File: config.mk
export PLATFORM = asap7
export DESIGN_NAME = fabric_store_pair
export DESIGN_NICKNAME = d
export VERILOG_FILES = /design/src/rtl/fabric_store_pair_pkg.sv /design/src/rtl/fabric_store_pair_fifo.sv /design/src/rtl/fabric_store_pair.sv
export SDC_FILE = /design/constraint.sdc
export NUM_CORES = 1
export LEC_CHECK = 0
export BUFFER_PORTS_ARGS = -buffer_cell BUFx2_ASAP7_75t_R
export CAP_MARGIN = 40
export CORE_UTILIZATION = 59
export CORNER = TC
export DETAILED_ROUTE_END_ITERATION = 7
export GPL_ROUTABILITY_DRIVEN = 0
export PLACE_DENSITY = 0.82
export SLEW_MARGIN = 5
export SYNTH_ARGS = -nofsm -noshare
export SYNTH_HDL_FRONTEND = slang
export SYNTH_SLANG_ARGS = --single-unit
File: constraint.sdc
# times in ps, capacitances in fF
create_clock -name clk -period 365 [get_ports clk]
set_input_delay 73 -clock clk [delete_from_list [all_inputs] [get_ports clk]]
set_output_delay 73 -clock clk [all_outputs]
set_load 5 [all_outputs]
File: src/rtl/fabric_store_pair_pkg.sv
// Shared error codes, types and elaboration helpers for fabric_store_pair.
// Optional feature macro used by the top: FABRIC_STORE_PAIR_BYPASS_EN.
package fabric_store_pair_pkg;

  typedef logic [15:0] err_code_t;

  // RT_MEMORY_STORE_DEADLOCK is the established fabric code; the mismatch code takes the next slot.
  localparam err_code_t RT_MEMORY_STORE_DEADLOCK     = 16'h0021;
  localparam err_code_t RT_MEMORY_STORE_TAG_MISMATCH = 16'h0022;

  localparam int unsigned WAIT_W = 16;

  function automatic logic is_pow2_ge2(input int unsigned v);
    return (v >= 2) && ((v & (v - 1)) == 0);
  endfunction

endpackage

File: src/rtl/fabric_store_pair_fifo.sv
// Small power-of-two FIFO with registered head; a push becomes visible at the head one cycle later.
module fabric_store_pair_fifo
  import fabric_store_pair_pkg::*;
#(
  parameter int WIDTH = 8,
  parameter int DEPTH = 4
) (
  input  logic             clk,
  input  logic             rst_n,
  input  logic             push_valid_i,
  output logic             push_ready_o,
  input  logic [WIDTH-1:0] push_data_i,
  output logic [WIDTH-1:0] head_o,
  output logic             empty_o,
  input  logic             pop_i
);

  localparam int PW = $clog2(DEPTH);
  localparam logic [PW:0] FULL_COUNT = (PW + 1)'(DEPTH);

  generate
    if (!is_pow2_ge2(DEPTH)) begin : g_bad_depth
      $fatal(1, "fabric_store_pair_fifo: DEPTH must be a power of two >= 2");
    end
  endgenerate

  logic [PW-1:0]    wr_ptr_q, rd_ptr_q;
  logic [PW:0]      count_q;
  logic [WIDTH-1:0] mem_q [DEPTH];
  logic             push_fire, pop_fire;

  // Readiness depends only on the stored count, so a pop never frees a slot in the same cycle.
  assign push_ready_o = (count_q < FULL_COUNT);
  assign empty_o      = (count_q == '0);
  assign head_o       = mem_q[rd_ptr_q];
  assign push_fire    = push_valid_i && push_ready_o;
  assign pop_fire     = pop_i && !empty_o;

  always_ff @(posedge clk or negedge rst_n) begin
    if (!rst_n) begin
      wr_ptr_q <= '0;
      rd_ptr_q <= '0;
      count_q  <= '0;
    end else begin
      if (push_fire) wr_ptr_q <= wr_ptr_q + PW'(1);
      if (pop_fire)  rd_ptr_q <= rd_ptr_q + PW'(1);
      count_q <= count_q + (PW + 1)'(push_fire) - (PW + 1)'(pop_fire);
    end
  end

  always_ff @(posedge clk) begin
    if (push_fire) mem_q[wr_ptr_q] <= push_data_i;
  end

endmodule

File: src/rtl/fabric_store_pair.sv
// Pairs independent store-address and store-data streams in arrival order for fabric_memory.
// Optional same-cycle pass-through when FABRIC_STORE_PAIR_BYPASS_EN is defined.
module fabric_store_pair
  import fabric_store_pair_pkg::*;
#(
  parameter int DATA_WIDTH = 32,
  parameter int ADDR_WIDTH = 6,
  parameter int TAG_WIDTH  = 0,
  parameter int DEPTH      = 4,
  parameter int TIMEOUT    = 65535,
  localparam int SAFE_TW   = (TAG_WIDTH > 0) ? TAG_WIDTH : 1
) (
  input  logic                            clk,
  input  logic                            rst_n,
  input  logic                            addr_valid,
  output logic                            addr_ready,
  input  logic [ADDR_WIDTH+TAG_WIDTH-1:0] addr_data,
  input  logic                            data_valid,
  output logic                            data_ready,
  input  logic [DATA_WIDTH+TAG_WIDTH-1:0] data_data,
  output logic                            out_valid,
  input  logic                            out_ready,
  output logic [ADDR_WIDTH-1:0]           out_addr,
  output logic [DATA_WIDTH-1:0]           out_data,
  output logic [SAFE_TW-1:0]              out_tag,
  output logic                            error_valid,
  output logic [15:0]                     error_code
);

  localparam int AFW = ADDR_WIDTH + TAG_WIDTH;
  localparam int DFW = DATA_WIDTH + TAG_WIDTH;
  localparam logic [WAIT_W-1:0] TIMEOUT_C = WAIT_W'(TIMEOUT);

  generate
    if (TIMEOUT < 1 || TIMEOUT > 65535) begin : g_bad_timeout
      $fatal(1, "fabric_store_pair: TIMEOUT must be within 1..65535");
    end
  endgenerate

  logic [AFW-1:0]     a_head;
  logic [DFW-1:0]     d_head;
  logic               a_empty, d_empty;
  logic               a_push_valid, d_push_valid;
  logic               pop;
  logic [SAFE_TW-1:0] a_tag, d_tag;
  logic               both_present, tag_eq, fifo_pair, mismatch;
  logic               waiting, deadlock;
  logic [WAIT_W-1:0]  wait_q, wait_d;
  logic               err_valid_q, err_valid_d;
  err_code_t          err_code_q, err_code_d;

  fabric_store_pair_fifo #(.WIDTH(AFW), .DEPTH(DEPTH)) u_addr_fifo (
    .clk          (clk),
    .rst_n        (rst_n),
    .push_valid_i (a_push_valid),
    .push_ready_o (addr_ready),
    .push_data_i  (addr_data),
    .head_o       (a_head),
    .empty_o      (a_empty),
    .pop_i        (pop)
  );

  fabric_store_pair_fifo #(.WIDTH(DFW), .DEPTH(DEPTH)) u_data_fifo (
    .clk          (clk),
    .rst_n        (rst_n),
    .push_valid_i (d_push_valid),
    .push_ready_o (data_ready),
    .push_data_i  (data_data),
    .head_o       (d_head),
    .empty_o      (d_empty),
    .pop_i        (pop)
  );

  generate
    if (TAG_WIDTH > 0) begin : g_tagged
      assign a_tag = a_head[AFW-1 -: SAFE_TW];
      assign d_tag = d_head[DFW-1 -: SAFE_TW];
    end else begin : g_untagged
      assign a_tag = '0;
      assign d_tag = '0;
    end
  endgenerate

  assign both_present = !a_empty && !d_empty;
  assign tag_eq       = (a_tag == d_tag);
  assign fifo_pair    = both_present && tag_eq;
  assign mismatch     = both_present && !tag_eq;
  assign pop          = fifo_pair && out_ready;

`ifdef FABRIC_STORE_PAIR_BYPASS_EN
  logic [SAFE_TW-1:0] in_a_tag, in_d_tag;
  logic               bypass;

  generate
    if (TAG_WIDTH > 0) begin : g_in_tagged
      assign in_a_tag = addr_data[AFW-1 -: SAFE_TW];
      assign in_d_tag = data_data[DFW-1 -: SAFE_TW];
    end else begin : g_in_untagged
      assign in_a_tag = '0;
      assign in_d_tag = '0;
    end
  endgenerate

  // Pass-through only from an empty pair of FIFOs; if not accepted, both beats queue normally.
  assign bypass       = a_empty && d_empty && addr_valid && data_valid && (in_a_tag == in_d_tag);
  assign out_valid    = fifo_pair || bypass;
  assign out_addr     = bypass ? addr_data[ADDR_WIDTH-1:0] : a_head[ADDR_WIDTH-1:0];
  assign out_data     = bypass ? data_data[DATA_WIDTH-1:0] : d_head[DATA_WIDTH-1:0];
  assign out_tag      = bypass ? in_a_tag : a_tag;
  assign a_push_valid = addr_valid && !(bypass && out_ready);
  assign d_push_valid = data_valid && !(bypass && out_ready);
`else
  assign out_valid    = fifo_pair;
  assign out_addr     = a_head[ADDR_WIDTH-1:0];
  assign out_data     = d_head[DATA_WIDTH-1:0];
  assign out_tag      = a_tag;
  assign a_push_valid = addr_valid;
  assign d_push_valid = data_valid;
`endif

  assign waiting  = a_empty ^ d_empty;
  assign deadlock = (wait_q == TIMEOUT_C);

  always_comb begin
    wait_d = '0;
    if (waiting) begin
      wait_d = deadlock ? wait_q : wait_q + WAIT_W'(1);
    end
  end

  // First error wins and is held; a mismatch outranks a simultaneous deadlock.
  always_comb begin
    err_valid_d = err_valid_q;
    err_code_d  = err_code_q;
    if (!err_valid_q && (mismatch || deadlock)) begin
      err_valid_d = 1'b1;
      err_code_d  = mismatch ? RT_MEMORY_STORE_TAG_MISMATCH : RT_MEMORY_STORE_DEADLOCK;
    end
  end

  always_ff @(posedge clk or negedge rst_n) begin
    if (!rst_n) begin
      wait_q      <= '0;
      err_valid_q <= 1'b0;
      err_code_q  <= '0;
    end else begin
      wait_q      <= wait_d;
      err_valid_q <= err_valid_d;
      err_code_q  <= err_code_d;
    end
  end

  assign error_valid = err_valid_q;
  assign error_code  = err_code_q;

endmodule

==> results of run 1 <==
-- power breakdown --
part | switching (mW) | internal (mW) | total (mW)
clock | 0.231 | 0.265 | 0.496
combinational | 0.884 | 0.868 | 1.75
sequential | 0.222 | 1.09 | 1.31
total | 1.34 | 2.22 | 3.56
-- cells in the final DEF (no fill, tap or decap), drive strengths merged, types with 3 or more instances in the layout --
cell type and n:
AO21 198, NOR2 159, DFFHQN 152, BUF 133, INV 107, NAND2 86
OA211 43, OAI21 36, DFFASRHQN 31, TIEHI 31, TIELO 15, XNOR2 11
AND3 10, OA21 10, AND4 9, OR4 8, OR3 5, OR2 4
AOI21 3
-- state kept, by name (all words and copies together) (netlist names) --
signal and cells:
error_valid 1, wait_q 16, u_data_fifo.wr_ptr_q 2, u_addr_fifo.wr_ptr_q 2, u_data_fifo.mem_q 128, u_addr_fifo.count_q 3, u_data_fifo.count_q 3, u_addr_fifo.mem_q 24
u_addr_fifo.rd_ptr_q 2, u_data_fifo.rd_ptr_q 2
-- metrics by stage --
stage,cell area [sq um],instances
2_1_floorplan,124,1000
3_3_place_gp,130,1130
3_5_place_dp,130,1130
6_report,138,1170
5_1_grt,138,1170
4_1_cts,138,1168
-- routing by layer --
metal	share of wire, %	track usage, %
M2	38	21.9
M4	9.9	3.19
M7	0	0
M3	49	19.7
M6	0	0
M5	3.6	2.85
-- area by class of cell --
class	instances	area share, %
Inverter	98	3.11
Clock buffer	20	3.12
Timing Repair Buffer	113	7.91
Clock inverter	11	1.05
Sequential cell	183	40.5
Multi-Input combinational cell	593	40.6
Tap cell	106	2.23
Tie cell	46	1.45
-- final timing paths --
| path | startpoint | to | slack (ps) | cells after the start |
|---|---|---|---|---|
| min | rst_n | error_valid$_DFFE_PN0P_ | 9 | 1 |
| max | u_data_fifo.rd_ptr_q[0]$_DFFE_PN0P_ | out_data[26] | -13 | 6 |
| min in group clk | addr_data[1] | u_addr_fifo.mem_q[1][1]$_DFFE_PP_ | 12 | 2 |
| max in group asynchronous | rst_n | u_data_fifo.wr_ptr_q[1]$_DFFE_PN0P_ | 318 | 1 |
| min reg2reg | u_data_fifo.mem_q[1][17]$_DFFE_PP_ | u_data_fifo.mem_q[1][17]$_DFFE_PP_ | 52 | 1 |
| max reg2reg | u_data_fifo.count_q[1]$_DFF_PN0_ | u_data_fifo.count_q[2]$_DFF_PN0_ | 38 | 7 |
-- cell usage after synthesis --
master         n
OR5x1          2
AO21x1       198
TIELOx1        1
XOR2x2         1
NOR2x1       159
OR2x2          4
OA21x2        10
XNOR2x2       11
FAx1           2
MAJx2          2
OR3x1          5
BUFx6f         2
AND3x1        10
OAI21x1       36
DFFASRHQNx1   31
NAND2x1       86
AOI21x1        3
INVx1         98
AND4x1         8
AND4x2         1
BUFx2         78
DFFHQNx1     152
AND2x2         2
TIEHIx1        1
NOR3x1         2
OR4x1          6
OR4x2          2
OA211x2       43
-- what timing repair did --
action	4_1_cts	5_1_grt
gates resized for setup	36	7
endpoints found under the hold margin	0	0
endpoints found under the setup margin	38	38
pin swaps	0	1
gates cloned	4	2
setup buffers	3	0
-- cells by family after synthesis --
| group | count (synthesis) | synth area share [%] |
|---|---|---|
| AOI/OAI and AO/OA | 290 | 22.8 |
| and+or+nand+nor | 287 | 20.9 |
| DFF | 183 | 45.8 |
| buffers and inverters | 178 | 8.38 |
| xor gates and xnor gates | 12 | 1.57 |
| adders and majority gates | 4 | 0.547 |
| other | 2 | 0.0714 |
==> reports/results.txt, run 1 <==
sequential-to-total area share from yosys stat: 45.8%
pwr/cell area: 25700 mW/mm^2
drt wl/cell: 1.78 microns
failing checks: negative setup slack
I/O Pins: 102
core box area: 206 sq um
post-synth top area share: 36.2%
CP dominant cell by count: BUFx6f
total congestion overflow: 0
clock-pin slew on the worst setup and hold paths: 18 ps
CTS max path bufs: 2
cell breakdown of the critical path: BUFx6f, BUFx6f, NAND2x1, OA211x2, AO21x1, BUFx2
final hold viol count: 0
Synthesis Warnings: 1
static leakage: 107 nW
Detailed Route WL: 2080 microns
drt initial violations: 239
M4 routed WL: 207 microns
vias in the first global route: 7567
row count: 53
Die Wd: 16.4 microns
first-pass GRT wire length: 3430 microns
root buffer cell: BUFx4
Synth area leaders: DFFHQNx1, AO21x1, NOR2x1
CTS tree: done
cells after synthesis: 956
fmax: 2650 MHz
#FFs+latches synth: 183
post-synth cell types: 28
wl on M2: 786 microns
fraction of layout cells with a size suffix above 1: 20.9%
hold-fix buffers at CTS: 0
outcome: finished with violations
total power: 3.56 mW
Crit-path slowest cell: DFFASRHQNx1
vias after detailed routing: 7920
footprint of the multi-input gates: 56.2 sq um
CTS H-tree depth: 4
Hold/Removal Path Class: in2async
starting density of the core: 59.6%
FF+latch area: 56.1 sq um
vias per cell: 6.77
RSZ-0062 raised after global routing: true
DRC Markers: 0
gr usage total: 9.73%
Setup TNS: -301 ps
Setup crit start kind: flop
largest net degree at the start of global routing: 43
nets: 1097
Final Slew Violations: 0
Die H: 16.4 microns
Worst-Margin Slew: 140 ps
Top delay family on crit path: buffers and inverters
Antenna Nets Post-Route: 0
ANT cells: 0
worst IR drop on VDD: 8390 uV
crit share post-route: 103%
critical path type: reg2out
Util after Layout: 67.3%
Worst Clk Skew: 5.19 ps
pre-CTS WS: 45.1 ps
area leader, netlist: DFFHQNx1
Num CTS Buffers: 17
clock latency on the worst-skew pair: 85 ps
CP Data Required Time: 292 ps
Final Critical Period: 378 ps
crit end category: primary output
Slew headroom: 56.2%
die area: 269 sq um
crit path buf inv count: 3
port bufs: 86
crit-path max FO: 22
data arrival time of the worst path: 305 ps
Finish-stage setup viols: 32
Initial DRT Pass Iterations: 3
layout filler cell count: 1049
Netlist Area Pre-Place: 123 sq um
M3 WL: 1020 microns
CTS sink count: 183
Hold Worst Slack: 9.20 ps
final worst slack: -12.6 ps
mean area per synthesized cell: 0.128 sq um
Max-Cap Viols: 0
Largest stage delay, worst path: 59 ps
synthesis-to-layout area growth: 12.9%
detailed placement HPWL: 1280 microns
Note: power is estimated with default switching activity, not from simulation.
==> inputs of run 2 (changes only) <==
CORE_UTILIZATION = 45   (was 59)
PLACE_DENSITY = 0.66   (was 0.82)
==> reports/results.txt, run 2 (synthesis gave the netlist of run 1 again) <==
outcome: finished with violations (unchanged)
failing checks: negative setup slack (unchanged)
max FFs per register: 128 (unchanged)
gr usage total: 7.69% (was 9.73%)
Util after Layout: 52.0% (was 67.3%)
critical path type: reg2out (unchanged)
largest reg by FF count: u_data_fifo.mem_q (unchanged)
final worst slack: -15.7 ps (was -12.6 ps)
core box area: 267 sq um (was 206 sq um)
Finish-stage setup viols: 32 (unchanged)
fraction of layout cells with a size suffix above 1: 20.9% (about the same)
Max-Cap Viols: 0 (unchanged)
clock latency on the worst-skew pair: 87 ps (was 85 ps)
most common cell after layout, fill and taps aside: AO21x1 (unchanged)
static leakage: 106 nW (was 107 nW)
Largest stage delay, worst path: 63 ps (was 59 ps)
cell breakdown of the critical path: BUFx6f, BUFx16f, NAND2x1, OA211x2, AO21x1, BUFx3 (was BUFx6f, BUFx6f, NAND2x1, OA211x2, AO21x1, BUFx2)
Final Critical Period: 381 ps (was 378 ps)
total congestion overflow: 0 (unchanged)
vias after detailed routing: 7883 (was 7920)
root buffer cell: BUFx4 (unchanged)
Die H: 18.5 microns (was 16.4 microns)
port bufs: 86 (unchanged)
Detailed Route WL: 2140 microns (was 2080 microns)
worst IR drop on VDD: 10900 uV (was 8390 uV)
drt initial violations: 183 (was 239)
Setup crit start kind: flop (unchanged)
CTS max path bufs: 2 (unchanged)
Initial DRT Pass Iterations: 3 (unchanged)
GRT busiest layer: M2 (unchanged)
crit end category: primary output (unchanged)
data arrival time of the worst path: 308 ps (was 305 ps)
synthesis-to-layout area growth: 13.1% (was 12.9%)
CP Data Required Time: 292 ps (about the same)
Crit-path slowest cell: DFFASRHQNx1 (unchanged)
layout filler cell count: 1477 (was 1049)
Antenna Nets Post-Route: 0 (unchanged)
pwr/cell area: 25400 mW/mm^2 (was 25700 mW/mm^2)
Worst-Margin Slew: 140 ps (about the same)
starting density of the core: 45.9% (was 59.6%)
CTS H-tree depth: 4 (unchanged)
detailed placement HPWL: 1330 microns (was 1280 microns)
Num CTS Buffers: 17 (unchanged)
fmax: 2630 MHz (was 2650 MHz)
Hold/Removal Path Class: in2async (unchanged)
CTS tree: done (unchanged)
crit-path max FO: 10 (was 22)
CTS sink count: 183 (unchanged)
Worst Clk Skew: 6.47 ps (was 5.19 ps)
crit share post-route: 104% (was 103%)
commonest non-fill, non-tap cells in the layout: AO21x1, NOR2x1, DFFHQNx1 (unchanged)
Hold Worst Slack: 4.24 ps (was 9.20 ps)
vias per cell: 6.66 (was 6.77)
drt wl/cell: 1.81 microns (was 1.78 microns)
first-pass GRT wire length: 3450 microns (was 3430 microns)
DRC Markers: 0 (unchanged)
Largest regs: u_data_fifo.mem_q (128), u_addr_fifo.mem_q (24), wait_q (16) (unchanged)
clock-pin slew on the worst setup and hold paths: 20 ps (was 18 ps)
routing usage on M3: 15.0% (was 19.7%)
nets: 1095 (was 1097)
RSZ-0062 raised after global routing: true (unchanged)
Worst setup startpoint: u_data_fifo.rd_ptr_q[0]$_DFFE_PN0P_ (unchanged)
Top delay family on crit path: buffers and inverters (unchanged)
I/O Pins: 102 (unchanged)
Die Wd: 18.5 microns (was 16.4 microns)
RR Startpoint: u_addr_fifo.count_q[1]$_DFF_PN0_ (was u_data_fifo.count_q[1]$_DFF_PN0_)
final hold viol count: 0 (unchanged)
row count: 60 (was 53)
Final Slew Violations: 0 (unchanged)
crit path buf inv count: 3 (unchanged)
total power: 3.52 mW (was 3.56 mW)
pre-CTS WS: 39.5 ps (was 45.1 ps)
Slew headroom: 56.2% (about the same)
GRT M4 Usage: 2.65% (was 3.19%)
vias in the first global route: 7214 (was 7567)
ANT cells: 0 (unchanged)
M2 GRT Util: 17.9% (was 21.9%)
die area: 342 sq um (was 269 sq um)
largest net degree at the start of global routing: 55 (was 43)
## run 2: cell types whose count changed in the layout (fill, tap and decap cells not counted), moves of 3 or more
cell    delta
BUFx24     -3
BUFx6f     +3
BUFx2      -6
INVx3      -3
BUFx10     +3
## run 2: per-layer routing
metal  wire (microns)  share of wire [%]  vias up
M1                  -                  -     3229
M2                886                 41     4273
M3               1020                 48      310
M4                161                7.5       71
M5                 66                3.1        0
M6                  0                  0        0
M7                  0                  0        -
## run 2: worst reg2reg max path, stage delays in order, from the launching register on
cell and delay, ps:
DFFASRHQNx1 73, AND3x1 53, NOR3x1 49, XNOR2x2 42, AND3x1 30, FAx1 22
MAJx2 36, INVx1 9
## run 2: report_power, final
part | switching [mW] | internal [mW] | total [mW] | leakage (nW)
Combinational | 0.881 | 0.862 | 1.74 | 59.5
Clock | 0.243 | 0.226 | 0.469 | 7.01
Sequential | 0.221 | 1.09 | 1.31 | 39.8
## run 2: final cells by class
type / count / area [sq um] / share of cell area (%)
Timing Repair Buffer: 111 / 10.7 / 7.69
Clock inverter: 13 / 2.20 / 1.59
Tie cell: 46 / 2.01 / 1.45
Multi-Input combinational cell: 593 / 56.3 / 40.6
Tap cell: 120 / 3.50 / 2.52
Sequential cell: 183 / 56.1 / 40.5
Clock buffer: 19 / 3.62 / 2.61
Inverter: 98 / 4.29 / 3.09
## run 2: what timing repair did
item | in CTS | in global routing
resized for setup | 53 | 6
cloned | 6 | 0
hold buffers | 0 | 0
setup endpoints to repair | 38 | 38
setup buffers | 2 | 0
pin swaps | 0 | 0
## run 2: path summary, 6_finish.rpt
check,to,slack [ps],cells after the start
max,out_data[10],-16,6
max in group asynchronous,wait_q[13]$_DFFE_PN0P_,318,1
max reg2reg,u_data_fifo.count_q[2]$_DFF_PN0_,32,7
min in group clk,u_addr_fifo.mem_q[2][0]$_DFFE_PP_,11,2
min reg2reg,u_data_fifo.mem_q[1][12]$_DFFE_PP_,52,1
min,error_valid$_DFFE_PN0P_,4,1
## run 2: metrics by stage
step / setup TNS [ps] / instance area (sq um) / instances
CTS: -409 / 138 / 1183
finish: -395 / 139 / 1183
global placement: 0 / 130 / 1143
global route: -750 / 139 / 1183
floorplan: 0 / 124 / 1000
detailed placement: 0 / 130 / 1143
